## src/rtl/pc16_ctrl_if.sv

```systemverilog
// Fetch/command bundle between decode, the PC sequencer and instruction memory.
// master = decode/memory side driving commands and fetch_ready; slave = sequencer.
interface pc16_ctrl_if #(
  parameter int WIDTH = 16
);
  logic [WIDTH-1:0] in;
  logic             load;
  logic             inc;
  logic             call;
  logic             ret;
  logic             clr;
  logic             fetch_ready;
  logic [WIDTH-1:0] out;
  logic             fetch_valid;
  logic             stack_full;
  logic             stack_empty;
  logic             err;

  modport master (
    output in, load, inc, call, ret, clr, fetch_ready,
    input  out, fetch_valid, stack_full, stack_empty, err
  );

  modport slave (
    input  in, load, inc, call, ret, clr, fetch_ready,
    output out, fetch_valid, stack_full, stack_empty, err
  );
endinterface

```

## src/rtl/pc16_ctrl.sv

```systemverilog
// Program-counter sequencer: FETCH presents out until fetch_ready, EXEC applies one command.
// Two cycles minimum per instruction; a stalled fetch holds out and ignores commands.
module pc16_ctrl #(
  parameter int               WIDTH        = 16,
  parameter int               STACK_DEPTH  = 4,
  parameter logic [WIDTH-1:0] RESET_VECTOR = '0
) (
  input logic        clk,
  input logic        reset_n,
  pc16_ctrl_if.slave bus
);
  localparam int PW = $clog2(STACK_DEPTH);
  localparam int CW = PW + 1;
  localparam logic [CW-1:0] FULL_CNT = CW'(STACK_DEPTH);

  typedef enum logic [1:0] {RST, FETCH, EXEC} state_t;

  state_t           state;
  state_t           state_nxt;
  logic [WIDTH-1:0] pc;
  logic [WIDTH-1:0] pc_nxt;
  logic [WIDTH-1:0] pc_inc;
  logic [CW-1:0]    cnt;
  logic [CW-1:0]    cnt_nxt;
  logic [PW-1:0]    top_idx;
  logic             err_q;
  logic             err_nxt;
  logic             push;
  logic             full;
  logic             empty;
  logic [WIDTH-1:0] stack [STACK_DEPTH];

  // One shared incrementer feeds inc, the call return address and the over/underflow skip.
  assign pc_inc  = pc + WIDTH'(1);
  assign full    = (cnt == FULL_CNT);
  assign empty   = (cnt == '0);
  assign top_idx = cnt[PW-1:0] - PW'(1);

  always_ff @(posedge clk or negedge reset_n) begin
    if (!reset_n) begin
      state <= RST;
    end else begin
      state <= state_nxt;
    end
  end

  always_comb begin
    state_nxt = state;
    case (state)
      RST:     state_nxt = FETCH;
      FETCH:   if (bus.fetch_ready) state_nxt = EXEC;
      EXEC:    state_nxt = FETCH;
      default: state_nxt = RST;
    endcase
  end

  always_comb begin
    bus.fetch_valid = (state == FETCH);
    bus.out         = pc;
    bus.stack_full  = full;
    bus.stack_empty = empty;
    bus.err         = err_q;
  end

  always_comb begin
    pc_nxt  = pc;
    cnt_nxt = cnt;
    err_nxt = err_q;
    push    = 1'b0;
    if (state == EXEC) begin
      if (bus.clr) begin
        pc_nxt  = RESET_VECTOR;
        cnt_nxt = '0;
        err_nxt = 1'b0;
      end else if (bus.load) begin
        pc_nxt = bus.in;
      end else if (bus.call) begin
        if (!full) begin
          push    = 1'b1;
          cnt_nxt = cnt + CW'(1);
          pc_nxt  = bus.in;
        end else begin
          pc_nxt  = pc_inc;
          err_nxt = 1'b1;
        end
      end else if (bus.ret) begin
        if (!empty) begin
          pc_nxt  = stack[top_idx];
          cnt_nxt = cnt - CW'(1);
        end else begin
          pc_nxt  = pc_inc;
          err_nxt = 1'b1;
        end
      end else if (bus.inc) begin
        pc_nxt = pc_inc;
      end
    end
  end

  always_ff @(posedge clk or negedge reset_n) begin
    if (!reset_n) begin
      pc    <= RESET_VECTOR;
      cnt   <= '0;
      err_q <= 1'b0;
    end else begin
      pc    <= pc_nxt;
      cnt   <= cnt_nxt;
      err_q <= err_nxt;
    end
  end

  // Entries above the count are dead, so the storage needs no reset.
  always_ff @(posedge clk) begin
    if (push) begin
      stack[cnt[PW-1:0]] <= pc_inc;
    end
  end
endmodule

```

## src/flat_wrapper.sv

```systemverilog
// flat-port wrapper written by rule: the top's interface ports become plain ports
module pc16_ctrl_flat 
#(
  parameter int               WIDTH        = 16,
  parameter int               STACK_DEPTH  = 4,
  parameter logic [WIDTH-1:0] RESET_VECTOR = '0
)
  (clk, reset_n, bus_in, bus_load, bus_inc, bus_call, bus_ret, bus_clr, bus_fetch_ready, bus_out, bus_fetch_valid, bus_stack_full, bus_stack_empty, bus_err);
  pc16_ctrl_if #(.WIDTH(WIDTH)) bus_i ();
  input logic clk;
  input logic reset_n;
  input wire logic [$bits(bus_i.in)-1:0] bus_in;
  input wire logic [$bits(bus_i.load)-1:0] bus_load;
  input wire logic [$bits(bus_i.inc)-1:0] bus_inc;
  input wire logic [$bits(bus_i.call)-1:0] bus_call;
  input wire logic [$bits(bus_i.ret)-1:0] bus_ret;
  input wire logic [$bits(bus_i.clr)-1:0] bus_clr;
  input wire logic [$bits(bus_i.fetch_ready)-1:0] bus_fetch_ready;
  output wire logic [$bits(bus_i.out)-1:0] bus_out;
  output wire logic [$bits(bus_i.fetch_valid)-1:0] bus_fetch_valid;
  output wire logic [$bits(bus_i.stack_full)-1:0] bus_stack_full;
  output wire logic [$bits(bus_i.stack_empty)-1:0] bus_stack_empty;
  output wire logic [$bits(bus_i.err)-1:0] bus_err;
  assign bus_i.in = bus_in;
  assign bus_i.load = bus_load;
  assign bus_i.inc = bus_inc;
  assign bus_i.call = bus_call;
  assign bus_i.ret = bus_ret;
  assign bus_i.clr = bus_clr;
  assign bus_i.fetch_ready = bus_fetch_ready;
  assign bus_out = bus_i.out;
  assign bus_fetch_valid = bus_i.fetch_valid;
  assign bus_stack_full = bus_i.stack_full;
  assign bus_stack_empty = bus_i.stack_empty;
  assign bus_err = bus_i.err;
  pc16_ctrl #(.WIDTH(WIDTH), .STACK_DEPTH(STACK_DEPTH), .RESET_VECTOR(RESET_VECTOR)) u_core (.clk(clk), .reset_n(reset_n), .bus(bus_i));
endmodule
```

## config.mk

```make
export PLATFORM = ihp-sg13g2
export DESIGN_NAME = pc16_ctrl_flat
export DESIGN_NICKNAME = d
export VERILOG_FILES = /design/src/rtl/pc16_ctrl_if.sv /design/src/rtl/pc16_ctrl.sv /design/src/flat_wrapper.sv
export SDC_FILE = /design/constraint.sdc
export NUM_CORES = 1
export LEC_CHECK = 0
export ABC_AREA = 1
export CAP_MARGIN = 0
export CORE_ASPECT_RATIO = 0.5
export CORE_MARGIN = 24
export CORE_UTILIZATION = 57
export DETAILED_ROUTE_END_ITERATION = 6
export DONT_BUFFER_PORTS = 1
export PLACE_DENSITY = 0.76
export SKIP_CTS_REPAIR_TIMING = 1
export SYNTH_ARGS = -nofsm -noshare
export SYNTH_HDL_FRONTEND = slang
export SYNTH_SLANG_ARGS = --single-unit
```

## constraint.sdc

```tcl
create_clock -name clk -period 2.5 [get_ports clk]
set_clock_uncertainty 0.1 [all_clocks]
set_input_delay 0.25 -clock clk [delete_from_list [all_inputs] [get_ports clk]]
set_output_delay 0.25 -clock clk [all_outputs]
set_load 0.01 [all_outputs]
```

## ihp-sg13g2_excerpts/config.mk

```make
# Excerpt of ihp-sg13g2/config.mk
# The design's config.mk overrides what is set with ?=.
export DONT_USE_CELLS += \
sg13g2_lgcp_1 \
sg13g2_sighold \
sg13g2_slgcp_1 \
sg13g2_dfrbp_2
export IO_PLACER_V ?= Metal2
export IO_PLACER_H ?= Metal3
export CORE_MARGIN ?= 17.5
export PLACE_DENSITY ?= 0.65
export MIN_ROUTING_LAYER    ?= Metal2
export MAX_ROUTING_LAYER    ?= Metal5
```

## ihp-sg13g2_excerpts/tech.lef

```lef
# Excerpt of ihp-sg13g2/lef/sg13g2_tech.lef
LAYER Metal1
  TYPE ROUTING ;
  DIRECTION HORIZONTAL ;
  PITCH 0.42 ;
  WIDTH 0.16 ;
END Metal1
LAYER Metal2
  TYPE ROUTING ;
  DIRECTION VERTICAL ;
  PITCH 0.48 ;
  WIDTH 0.20 ;
END Metal2
LAYER Metal3
  TYPE ROUTING ;
  DIRECTION HORIZONTAL ;
  PITCH 0.42 ;
  WIDTH 0.20 ;
END Metal3
LAYER Metal4
  TYPE ROUTING ;
  DIRECTION VERTICAL ;
  PITCH 0.48 ;
  WIDTH 0.20 ;
END Metal4
LAYER Metal5
  TYPE ROUTING ;
  DIRECTION HORIZONTAL ;
  PITCH 0.42 ;
  WIDTH 0.20 ;
END Metal5
# Excerpt of ihp-sg13g2/lef/sg13g2_stdcell.lef
SITE CoreSite
  CLASS CORE ;
  SIZE 0.48 BY 3.78 ;
END CoreSite
```

## ihp-sg13g2_excerpts/setRC.tcl

```tcl
# Excerpt of ihp-sg13g2/setRC.tcl
# kohm/um and pF/um, for estimates until the routed wires are extracted.
set_layer_rc -layer Metal2 -resistance 2.53519E-03 -capacitance 1.69121E-04
set_layer_rc -layer Metal3 -resistance 1.54329E-03 -capacitance 1.82832E-04
set_layer_rc -layer Metal4 -resistance 6.31424E-04 -capacitance 1.66454E-04
set_layer_rc -layer Metal5 -resistance 6.84051E-04 -capacitance 8.57431E-05
set_wire_rc -signal -resistance 2.07259E-03 -capacitance 1.73072E-04
set_wire_rc -clock -resistance 2.48603E-03 -capacitance 1.44812E-04
```

## ihp-sg13g2_excerpts/cells.lib

```liberty
/* Excerpt of the cell library that the flow read, with its values unchanged. Cells: for some kinds
   of gate, the type with the most total area after synthesis of the first run. It also covers part
   of the worst setup path after synthesis of the first run. Some of that path's arcs have their
   delay table, with only the index points near the path's slews and loads. Everything else is left
   out. */
/* ihp-sg13g2/lib/sg13g2_stdcell_typ_1p20V_25C.lib */
library (sg13g2_stdcell_typ_1p20V_25C) {
  delay_model : table_lookup;
  capacitive_load_unit (1,pf);
  leakage_power_unit : "1pW";
  time_unit : "1ns";
  voltage_unit : "1V";
  nom_temperature : 25;
  nom_voltage : 1.2;
  operating_conditions (sg13g2_stdcell_typ_1p20V_25C) {
    process : 1;
    temperature : 25;
    voltage : 1.2;
  }
  lu_table_template (TIMING_DELAY_7x7ds1) {
    variable_1 : input_net_transition;
    variable_2 : total_output_net_capacitance;
  }
  cell (sg13g2_a21oi_1) {
    area : 9.072;
    cell_leakage_power : 114.477;
    pin (Y) {
      direction : "output";
      function : "!((A1*A2)+B1)";
      timing () {
        related_pin : "A1";
        timing_sense : negative_unate;
        timing_type : combinational;
        cell_fall (TIMING_DELAY_7x7ds1) {
          index_1 ("0.0186, 0.0966");
          index_2 ("0.001, 0.0234");
          values ( \
            "0.0394872, 0.134277", \
            "0.0686326, 0.176287" \
          );
        }
      }
    }
    pin (A1) {
      direction : "input";
      capacitance : 0.00301392;
    }
    pin (A2) {
      direction : "input";
      capacitance : 0.00304949;
    }
    pin (B1) {
      direction : "input";
      capacitance : 0.00287829;
    }
  }
  cell (sg13g2_buf_8) {
    area : 23.5872;
    pin (X) {
      direction : "output";
      function : "A";
      timing () {
        related_pin : "A";
        timing_sense : positive_unate;
        timing_type : combinational;
        cell_rise (TIMING_DELAY_7x7ds1) {
          index_1 ("0.0186, 0.0966, 0.174");
          index_2 ("0.001, 0.1872, 0.312");
          values ( \
            "0.0558704, 0.128711, 0.172578", \
            "0.0936785, 0.167695, 0.211413", \
            "0.118276, 0.194256, 0.23788" \
          );
        }
      }
    }
    pin (A) {
      direction : "input";
      capacitance : 0.00856578;
    }
  }
  cell (sg13g2_dfrbpq_1) {
    area : 48.9888;
    cell_leakage_power : 510.516;
    pin (Q) {
      direction : "output";
      function : "IQ";
      timing () {
        related_pin : "CLK";
        timing_sense : non_unate;
        timing_type : rising_edge;
        cell_rise (TIMING_DELAY_7x7ds1) {
          index_1 ("0.0186, 0.0966");
          index_2 ("0.001, 0.0234, 0.039");
          values ( \
            "0.156312, 0.221556, 0.264872", \
            "0.193883, 0.259702, 0.303134" \
          );
        }
      }
    }
    pin (CLK) {
      direction : "input";
      capacitance : 0.00276968;
    }
    pin (D) {
      direction : "input";
      capacitance : 0.00141962;
    }
    pin (RESET_B) {
      direction : "input";
      capacitance : 0.00508666;
    }
    ff (IQ,IQN) {
      clear : "RESET_B'";
      clocked_on : "CLK";
      next_state : "D";
    }
  }
  cell (sg13g2_nand2_1) {
    area : 7.2576;
    cell_leakage_power : 81.2456;
    pin (Y) {
      direction : "output";
      function : "!(A*B)";
      timing () {
        related_pin : "A";
        timing_sense : negative_unate;
        timing_type : combinational;
        cell_rise (TIMING_DELAY_7x7ds1) {
          index_1 ("0.0186, 0.0966");
          index_2 ("0.001, 0.0234");
          values ( \
            "0.022718, 0.0868603", \
            "0.0437056, 0.129513" \
          );
        }
      }
    }
    pin (A) {
      direction : "input";
      capacitance : 0.00288593;
    }
    pin (B) {
      direction : "input";
      capacitance : 0.00297812;
    }
  }
  cell (sg13g2_nand2b_1) {
    area : 9.072;
    pin (Y) {
      direction : "output";
      function : "!(!A_N*B)";
      timing () {
        related_pin : "B";
        timing_sense : negative_unate;
        timing_type : combinational;
        cell_rise (TIMING_DELAY_7x7ds1) {
          index_1 ("0.0186, 0.0966");
          index_2 ("0.001, 0.0234, 0.039");
          values ( \
            "0.0261567, 0.0904872, 0.133911", \
            "0.0523392, 0.133828, 0.178331" \
          );
        }
      }
    }
    pin (A_N) {
      direction : "input";
      capacitance : 0.00224218;
    }
    pin (B) {
      direction : "input";
      capacitance : 0.00302537;
    }
  }
  cell (sg13g2_nor2_1) {
    area : 7.2576;
    cell_leakage_power : 82.9235;
    pin (Y) {
      direction : "output";
      function : "!(A+B)";
    }
    pin (A) {
      direction : "input";
      capacitance : 0.00304068;
    }
    pin (B) {
      direction : "input";
      capacitance : 0.00291906;
    }
  }
  cell (sg13g2_nor3_2) {
    area : 16.3296;
    pin (Y) {
      direction : "output";
      function : "!(A+B+C)";
      timing () {
        related_pin : "C";
        timing_sense : negative_unate;
        timing_type : combinational;
        cell_rise (TIMING_DELAY_7x7ds1) {
          index_1 ("0.0186, 0.0966, 0.174, 0.3294, 0.6408");
          index_2 ("0.001, 0.0468, 0.078");
          values ( \
            "0.0462979, 0.253526, 0.390759", \
            "0.0695274, 0.282839, 0.420789", \
            "0.0837911, 0.313448, 0.451341", \
            "0.103388, 0.372808, 0.514885", \
            "0.131708, 0.469908, 0.631673" \
          );
        }
      }
    }
    pin (A) {
      direction : "input";
      capacitance : 0.00575969;
    }
    pin (B) {
      direction : "input";
      capacitance : 0.0057518;
    }
    pin (C) {
      direction : "input";
      capacitance : 0.00557185;
    }
  }
  cell (sg13g2_o21ai_1) {
    area : 9.072;
    cell_leakage_power : 126.64;
    pin (Y) {
      direction : "output";
      function : "!((A1+A2)*B1)";
    }
    pin (A1) {
      direction : "input";
      capacitance : 0.00337155;
    }
    pin (A2) {
      direction : "input";
      capacitance : 0.0033406;
    }
    pin (B1) {
      direction : "input";
      capacitance : 0.00320963;
    }
  }
  cell (sg13g2_xnor2_1) {
    area : 14.5152;
    pin (Y) {
      direction : "output";
      function : "!(A^B)";
      timing () {
        related_pin : "B";
        timing_sense : non_unate;
        timing_type : combinational;
        cell_rise (TIMING_DELAY_7x7ds1) {
          index_1 ("0.0966, 0.174");
          index_2 ("0.001, 0.0234, 0.039");
          values ( \
            "0.0754391, 0.216223, 0.306536", \
            "0.0931871, 0.250497, 0.341779" \
          );
        }
      }
    }
    pin (A) {
      direction : "input";
      capacitance : 0.00562179;
    }
    pin (B) {
      direction : "input";
      capacitance : 0.00508831;
    }
  }
}
```

### Yosys cells after proc, flatten, opt, wreduce, memory -nomap -nowiden

Memories as Yosys holds them, arrays and structs flattened.
Cells that the tools add are included.

* latch bits: 0
* word-level logic and storage cells: 54
* ROM bits: 0
* bits of input ports: 24
* RAM bits: 64
* memories: 1
* flip-flop bits (word level): 22
* output and inout port bits: 20

Memory list
* u_core.stack: depth 4, bits a word 16, rd ports 1, clocked after Yosys merged registers in 0, write ports 1, line pc16_ctrl.sv:31 `logic [WIDTH-1:0] stack [STACK_DEPTH];`

* reduce and logical (&&, ||, !) cells: 9
* bitwise gates (word level): 0
* order comparisons: 0
* divide/modulo/power cells: 0
* muxes and demuxes: 28
* add/sub/neg operators: 4
* equality and inequality tests: 8
* shift-type cells: 0
* multipliers: 0

Operator list (number)
* 2-to-1 mux 16 bit: 7
* 2-to-1 mux 3 bit: 6
* adder 16 x 1 -> 16 bit (second input constant): 1
* 2-to-1 mux 1 bit: 13
* AND reduction 5 bit: 2
* != test 3 bit (second input constant): 2
* nonzero test 3 bit: 2
* nonzero test 5 bit: 1
* case mux 2 bit (2 select lines): 1
* adder 3 x 1 -> 3 bit (second input constant): 1
* equality test 3 bit (second input constant): 1
* zero test 3 bit: 1
* != test 3 x 1 -> 1 bit (second input constant): 1
* subtractor 3 x 1 -> 3 bit (second input constant): 1
* equality test 2 x 1 -> 1 bit (second input constant): 1
* equality test 2 bit (second input constant): 1
* zero test 2 bit: 1
* 2-to-1 mux 2 bit: 1
* != test 2 x 1 -> 1 bit (second input constant): 1
* != test 2 bit (second input constant): 1
* AND reduction 2 bit: 1
* OR reduction 2 bit: 1
* subtractor 2 x 1 -> 2 bit (second input constant): 1

### Logic depth before layout (Yosys ltp)

Gate-level depths: netlist of the first run.

* word-level depth: 8
* depth in mapped cells: 15
* depth with buffers taken out: 14

### Worst setup path after synthesis of the first run

No wires, ideal clock.

* kind: register to register
* from: reg u_core.pc[0] (netlist: u_core.bus.out[0])
* to: reg u_core.pc[14] (netlist: u_core.bus.out[14])
* path buffers: 1
* setup time: 123 ps
* cell stages (with the launch flop): 14
* required time: 2277 ps
* data arrival time: 1601 ps
* slack: 676 ps
* period minus slack after synthesis: 1824 ps
* path through: dfrbpq_1 -> buf_8 -> nand2_2 -> nor3_2 -> nand4_1 -> nor3_2 -> nand4_1 -> nor3_2 -> xnor2_1 -> nand2_1 -> nand2b_1 -> nand2_1 -> nand2_1 -> a21oi_1

* cells in the longest elaborated chain, start to end: 6
* elaborated cells between the ends (all ways): 8
* classes of those cells: 1 x add/sub; 7 x mux

RTL lines
* start, declared: line pc16_ctrl.sv:20 `logic [WIDTH-1:0] pc;`
* start signal, assigned: line pc16_ctrl.sv:106 `pc <= pc_nxt;`
* adder 16 x 1 -> 16 bit (*): line pc16_ctrl.sv:34 `assign pc_inc = pc + WIDTH'(1);`
* 2-to-1 mux 16 bit, on equally long branches: line pc16_ctrl.sv:94, pc16_ctrl.sv:87
* 2-to-1 mux 16 bit: line pc16_ctrl.sv:86 `end else if (bus.ret) begin`
* 2-to-1 mux 16 bit (*): line pc16_ctrl.sv:77 `end else if (bus.call) begin`
* 2-to-1 mux 16 bit (*): line pc16_ctrl.sv:75 `end else if (bus.load) begin`
* 2-to-1 mux 16 bit (*): line pc16_ctrl.sv:71 `if (bus.clr) begin`

Every way passes the cells marked *; elsewhere a longest branch is shown, timed or not. The select of a mux whose other input is x is not followed.
A chain may end at the register's enable or synchronous reset.

### Worst setup path after layout of the first run

* from: reg u_core.pc[1] (netlist: u_core.bus.out[1])
* to: reg u_core.pc[14] (netlist: u_core.bus.out[14])

Same word-level chain as after synthesis.

### The excerpt's cells in the synthesized netlist of the first run

Cells by type
* dfrbpq_1: number 86, area 4213.0 µm²
* a21oi_1: number 96, area 870.9 µm²
* nor2_1: number 88, area 638.7 µm²
* nand2_1: number 53, area 384.7 µm²
* o21ai_1: number 35, area 317.5 µm²
* xnor2_1: number 10, area 145.2 µm²
* nand2b_1: number 6, area 54.4 µm²
* nor3_2: number 3, area 49.0 µm²
* buf_8: number 1, area 23.6 µm²
* other types (15): number 176, area 1488.3 µm²
* all cells: number 554, area 8185.2 µm²

### Cell delays on the worst setup path before layout of the first run

No wires, ideal clock.

* kind: register to register
* launch clock arrival: 0.0000 ns

Arcs
* dfrbpq_1: arc CLK to Q, transitions rise to rise, slew at the input 0.0000 ns, load capacitance 0.0187 pF, arc delay 0.1988 ns
* buf_8: arc A to X, transitions rise to rise, slew at the input 0.0851 ns, load capacitance 0.0352 pF, arc delay 0.1017 ns
* nand2_2: arc A to Y, transitions rise to fall, slew at the input 0.0337 ns, load capacitance 0.0105 pF, arc delay 0.0534 ns
* nor3_2: arc C to Y, transitions fall to rise, slew at the input 0.0534 ns, load capacitance 0.0136 pF, arc delay 0.1146 ns
* nand4_1: arc A to Y, transitions rise to fall, slew at the input 0.1244 ns, load capacitance 0.0162 pF, arc delay 0.2196 ns
* nor3_2: arc C to Y, transitions fall to rise, slew at the input 0.2165 ns, load capacitance 0.0138 pF, arc delay 0.1566 ns
* nand4_1: arc A to Y, transitions rise to fall, slew at the input 0.1473 ns, load capacitance 0.0111 pF, arc delay 0.1837 ns
* nor3_2: arc C to Y, transitions fall to rise, slew at the input 0.1700 ns, load capacitance 0.0110 pF, arc delay 0.1328 ns
* xnor2_1: arc B to Y, transitions rise to rise, slew at the input 0.1244 ns, load capacitance 0.0178 pF, arc delay 0.1919 ns
* nand2_1: arc A to Y, transitions rise to fall, slew at the input 0.1832 ns, load capacitance 0.0029 pF, arc delay 0.0785 ns
* nand2b_1: arc B to Y, transitions fall to rise, slew at the input 0.0578 ns, load capacitance 0.0029 pF, arc delay 0.0456 ns
* nand2_1: arc A to Y, transitions rise to fall, slew at the input 0.0344 ns, load capacitance 0.0028 pF, arc delay 0.0428 ns
* nand2_1: arc A to Y, transitions fall to rise, slew at the input 0.0319 ns, load capacitance 0.0030 pF, arc delay 0.0323 ns
* a21oi_1: arc A1 to Y, transitions rise to fall, slew at the input 0.0382 ns, load capacitance 0.0014 pF, arc delay 0.0487 ns

* data arrival time: 1.6012 ns
* required time: 2.2771 ns
* slack: 0.6759 ns

==> results of run 1 <==
## routing by layer
layer	vias to the layer above	share of wire [%]	GRT usage, %
Metal5	-	0	0
Metal4	0	3.4	0.216
Metal3	124	54	16.3
Metal2	1871	43	17.3
Metal1	2075	-	-
## power by group
| part | total, W | internal [W] | switching (W) |
|---|---|---|---|
| Clock | 0.00142 | 0.000969 | 0.000454 |
| Sequential | 0.00267 | 0.00244 | 0.000229 |
| Combinational | 0.00109 | 0.000345 | 0.000747 |
| Total | 0.00518 | 0.00375 | 0.00143 |
## synthesized netlist by cell type (2+ instances only)
cell type	number	area share [%]
a21oi_1	96	11
nor2_1	88	7.8
dfrbpq_1	86	51
nand2_1	53	4.7
inv_1	43	2.9
nand3_1	38	4.2
a22oi_1	36	4.8
o21ai_1	35	3.9
buf_1	34	3.0
xnor2_1	10	1.8
nand2b_1	6	0.67
a21o_1	5	0.78
and2_1	4	0.44
nand4_1	4	0.53
and3_1	3	0.47
nor3_2	3	0.60
nor2b_1	2	0.22
nor3_1	2	0.22
## logic make-up after synthesis
family | count (synthesis) | share of synthesized area (%)
flip-flops | 86 | 51.5
XOR/XNOR | 11 | 1.95
AND/OR/NAND/NOR | 205 | 20.1
other | 1 | 0.0887
AO/OA/AOI/OAI | 172 | 20.1
buffers and inverters | 79 | 6.27
## layout by cell type (no fill, tap or decap), drive strengths merged
cell type    count
a22oi           36
o21ai           35
nor3             5
dfrbpq          86
nand2b           6
nand4            4
tiehi           64
nand3b           1
a21o             5
nor2            88
xor2             1
inv             53
xnor2           10
and2             4
buf             64
nand2           54
and3             3
dlygate4sd3      2
a21oi           96
nand3           38
nor2b            2
## final cells by class
class	instances	area, sq um
timing repair buffer	49	379
clock buffer	17	749
sequential	86	4210
fill	642	3900
inverter	43	234
multi-input combinational	388	3450
clock inverter	10	54.4
tie	64	464
## through the flow
| stage | instance area (sq um) | util [%] | std cells |
|---|---|---|---|
| 6_report | 9550 | 71.0 | 657 |
| 4_1_cts | 9510 | 70.7 | 655 |
| 5_1_grt | 9550 | 71.0 | 657 |
| 3_5_place_dp | 8710 | 64.8 | 628 |
| 3_3_place_gp | 8710 | 64.8 | 628 |
| 2_1_floorplan | 8640 | - | 617 |
## registers in the layout, summed over array words and instances (netlist names)
name	count
u_core.cnt	3
u_core.bus.err	1
u_core.state	2
u_core.stack	64
u_core.bus.out	16
## worst max-delay path: cells and delay by family, from the launching register on
| family | cells | cell delay [ns] |
|---|---|---|
| xor+xnor | 1 | 0.31 |
| flops | 1 | 0.26 |
| simple gates | 10 | 1.28 |
| compound gates | 1 | 0.07 |
## path summary, 6_finish.rpt
check	start	endpoint	slack, ns	cells past startpoint
worst max-delay path	u_core.bus.out[1]$_DFFE_PN0P_	u_core.bus.out[14]$_DFFE_PN0P_	0.35	12
worst min-delay path	bus_in[9]	u_core.bus.out[9]$_DFFE_PN0P_	0.01	2
worst max register to register	u_core.bus.out[1]$_DFFE_PN0P_	u_core.bus.out[14]$_DFFE_PN0P_	0.35	12
worst min register to register	u_core.state[0]$_DFFE_PN0P_	u_core.state[0]$_DFFE_PN0P_	0.16	1
max in group asynchronous	reset_n	u_core.cnt[1]$_DFFE_PN0P_	1.37	1
min in group asynchronous	reset_n	u_core.bus.out[4]$_DFFE_PN0P_	0.89	1
==> metrics.csv, run 1 <==
metric,value,unit
path_clk_slew,0.03,ns
rows,21,
die_h,133,um
avgSynthCellArea,14.8,sq um
start_util,60.9,%
dieArea,28900,sq um
drtPass1Iterations,4,
syn_inst,554,
start_kind,flop,
powerDensity,543,nW/um^2
critPathKind,flop to flop,
ys_types,24,
root_buffer,buf_8,
grt_pass1_wl,27900,um
cts_max_level,4,
max_slew.worst_pin.slew,0.618,ns
grt_max_degree,23,
drcViolationCount,0,
max_freq,464,MHz
hold_viol_final,0,
num_vias,4070,
rsz0062_at_grt,false,
seq_area_frac_synth,51.5,%
crit_chain,nand2_2 > nor3_2 > nand4_1 > nor3_2 > nand4_1 > nor3_2 > xnor2_1 > nand2_1 > nand2b_1 > nand2_1 > nand2_1 > a21oi_1,
detailed_place_hpwl,13700,um
syn-cell-area,8190,sq um
cts_buffer_depth,2,
violations,fanout limit,
dpl_worst_slack,0.400,ns
relSlewSlack,75.3,%
antenna_found_initial,0,
port_buffers,0,
gr-usage-all-layers,8.44,%
fin_crit,2.15,ns
finalSetupTns,0,ns
tritoncts,done,
whs,0.0128,ns
drtAntennaViolNets,0,
ios,44,
setup_slack,0.347,ns
crit_path_max_incr_delay,0.31,ns
required,2.57,ns
drive_gt1_share,3.65,%
finalMaxSlewViolations,0,
viasPerCell,6.19,
grt_pass1_vias,4194,
power,0.00518,W
final-setup-viol-count,0,
cts_sinks,86,
arrival,2.22,ns
areaGrowthSynthToFinish,16.6,%
max_cap_viol_count,0,
route.detailed.wl_per_inst,27.3,um
ys_ff_latch,86,
nNetsFinal,673,
grt_overflow_total,0,
cts_buffers,17,
min_path_type,primary input to flop,
insertion_delay,0.29,ns
die_w,217,um
ys.flop_type,dfrbpq_1,
wl_metal4,615,um
crit_path_top_delay_cell,xnor2_1,
status,finished with violations,
drt_iter0_markers,248,
nWellTaps,0,
drv_fanout,2,
post-route-period-util,86.1,%
ir_worst_vdd,13500,uV
crit_path_max_fanout,6,
antenna_cells,0,
ys_warn_count,1,
wl_metal2,7650,um
p_leak,296,nW
core_area,13500,sq um
wl_metal3,9670,um
wl,17900,um
crit_path_end_kind,flop,
place_congestion,0.541,
Power figures use the tool's default switching activity.
==> run 2: changes to the inputs <==
--- a/config.mk
+++ b/config.mk
@@ -5,14 +5,16 @@
 export SDC_FILE = /design/constraint.sdc
 export NUM_CORES = 1
 export LEC_CHECK = 0
-export ABC_AREA = 1
+export ABC_AREA = 0
 export CAP_MARGIN = 0
 export CORE_ASPECT_RATIO = 0.5
 export CORE_MARGIN = 24
 export CORE_UTILIZATION = 57
+export CTS_CLUSTER_SIZE = 6
 export DETAILED_ROUTE_END_ITERATION = 6
 export DONT_BUFFER_PORTS = 1
-export PLACE_DENSITY = 0.76
+export PLACE_DENSITY = 0.75
+export SETUP_SLACK_MARGIN = 0.02
 export SKIP_CTS_REPAIR_TIMING = 1
 export SYNTH_ARGS = -nofsm -noshare
 export SYNTH_HDL_FRONTEND = slang
==> metrics.csv, run 2 <==
metric,value,unit,change
avgSynthCellArea,17.0,sq um,was 14.8 sq um
drtAntennaViolNets,0,,unchanged
rsz0062_at_grt,false,,unchanged
rows,22,,was 21
post-route-period-util,75.9,%,was 86.1%
wl,18900,um,was 17900 um
finalSetupTns,0,ns,unchanged
dpl_worst_slack,0.627,ns,was 0.400 ns
crit_path_end_kind,flop,,unchanged
syn-cell-area,8910,sq um,was 8190 sq um
reg2reg_from,u_core.state[1]$_DFFE_PN0P_,,was u_core.bus.out[1]$_DFFE_PN0P_
ios,44,,unchanged
largest_register_ffs,64,,unchanged
start_util,60.6,%,was 60.9%
synth.largest_area_cell,dfrbpq_1,,unchanged
cts_buffer_depth,2,,unchanged
r2r_slack,0.60,ns,was 0.35 ns
mostFrequentLayoutCells,"dfrbpq_1 (86), a21oi_1 (65), tiehi (64), nor2_1 (60), o21ai_1 (48)",,"was a21oi_1 (96), nor2_1 (88), dfrbpq_1 (86), tiehi (64)"
grt_pass1_vias,4046,,was 4194
path_clk_slew,0.03,ns,about the same
powerDensity,432,nW/um^2,was 543 nW/um^2
p_leak,353,nW,was 296 nW
grt_overflow_total,0,,unchanged
critPathKind,flop to flop,,unchanged
cts_buffers,17,,unchanged
place_congestion,0.521,,was 0.541
violations,fanout limit,,unchanged
nNetsFinal,626,,was 673
min-delay-start,bus_call,,was bus_in[9]
cts_max_level,4,,unchanged
tritoncts,done,,unchanged
ys_warn_count,1,,unchanged
ys_types,35,,was 24
port_buffers,0,,unchanged
die_w,225,um,was 217 um
core_area,14700,sq um,was 13500 sq um
hold_end,u_core.bus.out[1]$_DFFE_PN0P_,,was u_core.bus.out[9]$_DFFE_PN0P_
insertion_delay,0.30,ns,was 0.29 ns
root_buffer,buf_8,,unchanged
seq_area_frac_synth,47.3,%,was 51.5%
setup_slack,0.602,ns,was 0.347 ns
dieArea,30700,sq um,was 28900 sq um
status,finished with violations,,unchanged
hold_viol_final,0,,unchanged
max_slew.worst_pin.slew,0.675,ns,was 0.618 ns
gr-usage-all-layers,8.25,%,was 8.44%
die_h,136,um,was 133 um
synth_area_leaders,"dfrbpq_1 (47%), mux4_1 (6.8%), a21oi_1 (6.6%)",,"was dfrbpq_1 (51%), a21oi_1 (11%), nor2_1 (7.8%)"
relSlewSlack,73.1,%,was 75.3%
drcViolationCount,0,,unchanged
detailed_place_hpwl,14100,um,was 13700 um
min_path_type,primary input to flop,,unchanged
cts_sinks,86,,unchanged
drtPass1Iterations,5,,was 4
drv_fanout,2,,unchanged
max_cap_viol_count,0,,unchanged
start_kind,flop,,unchanged
ir_worst_vdd,4730,uV,was 13500 uV
hold_path_depth,2,,unchanged
ys_ff_latch,86,,unchanged
final_common_cell,dfrbpq_1,,was a21oi_1
drt_iter0_markers,306,,was 248
nWellTaps,0,,unchanged
synthXorXnorAreaFrac,3.10,%,was 1.95%
timing.rr.end,u_core.stack[3][1]$_DFFE_PP_,,was u_core.bus.out[14]$_DFFE_PN0P_
grt_max_degree,26,,was 23
required,2.55,ns,was 2.57 ns
antenna_found_initial,0,,unchanged
finalMaxSlewViolations,0,,unchanged
synth_mux_area_share,7.46,%,was 0%
antenna_cells,0,,unchanged
r2r_cells,5,,was 12
syn_inst,523,,was 554
areaGrowthSynthToFinish,12.4,%,was 16.6%
synth_comb_area_leader,simple AND/OR/NAND/NOR gates,,unchanged
synth_most_common_cell,dfrbpq_1,,was a21oi_1
drive_gt1_share,5.25,%,was 3.65%
num_vias,4017,,was 4070
yosys.area_share.simple,20.1,%,about the same
synth_compound_area_share,14.9,%,was 20.1%
fin_crit,1.90,ns,was 2.15 ns
route.detailed.wl_per_inst,31.0,um,was 27.3 um
power,0.00432,W,was 0.00518 W
final-setup-viol-count,0,,unchanged
yosysTopAreaCellShare,47.3,%,was 51.5%
arrival,1.95,ns,was 2.22 ns
ys.flop_type,dfrbpq_1,,unchanged
viasPerCell,6.59,,was 6.19
synth_common_cells,"dfrbpq_1 (86), a21oi_1 (65), nor2_1 (60)",,"was a21oi_1 (96), nor2_1 (88), dfrbpq_1 (86)"
crit_path_max_fanout,8,,was 6
grt_pass1_wl,28100,um,was 27900 um
max_freq,527,MHz,was 464 MHz
run 2: cell types whose count changed after synthesis, moves of 8 or more:
cell / before / now
a21oi_1: 96 / 65
a221oi_1: 0 / 8
a22oi_1: 36 / 9
buf_1: 34 / 11
buf_2: 1 / 22
inv_1: 43 / 18
mux4_1: 0 / 16
nand2_1: 53 / 42
nand3_1: 38 / 15
nand3b_1: 1 / 9
nor2_1: 88 / 60
o21ai_1: 35 / 48
run 2: cell families (layout without fill, tap and decap cells):
group                  after synthesis  count (layout)
AO/OA/AOI/OAI                      137             137
buffers and inverters               63              87
other                                1              64
AND/OR/NAND/NOR                    198             198
multiplexers                        19              19
XOR/XNOR                            19              19
flip-flops                          86              86
run 2: report_power, final:
part,internal (W),switching (W)
Clock,0.000969,0.000448
Combinational,0.000242,0.000327
Sequential,0.00216,0.000175
run 2: worst max-delay path, cell delays in order, from the launching register on:
cell and delay, ns:
dfrbpq_1 0.20, nor2b_1 0.28, and2_1 0.21, nand4_1 0.57
buf_1 0.26, o21ai_1 0.12
run 2: layer usage:
layer   track usage, %  vias to the layer above  routed length (um)
Metal4               0                        4                 624
Metal5           0.101                        -                  72
Metal2            18.3                     1877                8730
Metal3            15.0                      112                9470
Metal1               -                     2024                   -
run 2: worst max path at each step:
stage,to,start,slack [ns],cells past startpoint
2_1_floorplan,u_core.stack[3][15]$_DFFE_PP_,u_core.bus.out[0]$_DFFE_PN0P_,1.14,7
3_3_place_gp,u_core.stack[3][1]$_DFFE_PP_,u_core.state[1]$_DFFE_PN0P_,0.70,6
5_1_grt,u_core.stack[3][5]$_DFFE_PP_,u_core.state[1]$_DFFE_PN0P_,0.41,6
3_5_place_dp,u_core.stack[3][1]$_DFFE_PP_,u_core.state[1]$_DFFE_PN0P_,0.63,5
4_1_cts,u_core.stack[3][1]$_DFFE_PP_,u_core.state[1]$_DFFE_PN0P_,0.60,5
6_report,u_core.stack[3][1]$_DFFE_PP_,u_core.state[1]$_DFFE_PN0P_,0.60,5
run 2: final cells by class:
class | instances | area, sq um
clock buffers | 17 | 749
clock inverters | 10 | 54.4
fillers | 694 | 4680
inverters | 18 | 98.0
multi-input cells | 373 | 4060
flip-flops and latches | 86 | 4210
tie cells | 64 | 464
repair buffers | 42 | 374
run 2: stage by stage:
stage               instance area, sq um  std cells  utilization [%]  hold slack (ns)
finish                             10000        610             68.2           0.0134
global route                       10000        610             68.2          0.00140
CTS                                 9900        603             67.4          -0.0806
detailed placement                  9090        576             61.9            0.176
global placement                    9090        576             61.9            0.173
floorplan                           9360        586                -            0.157
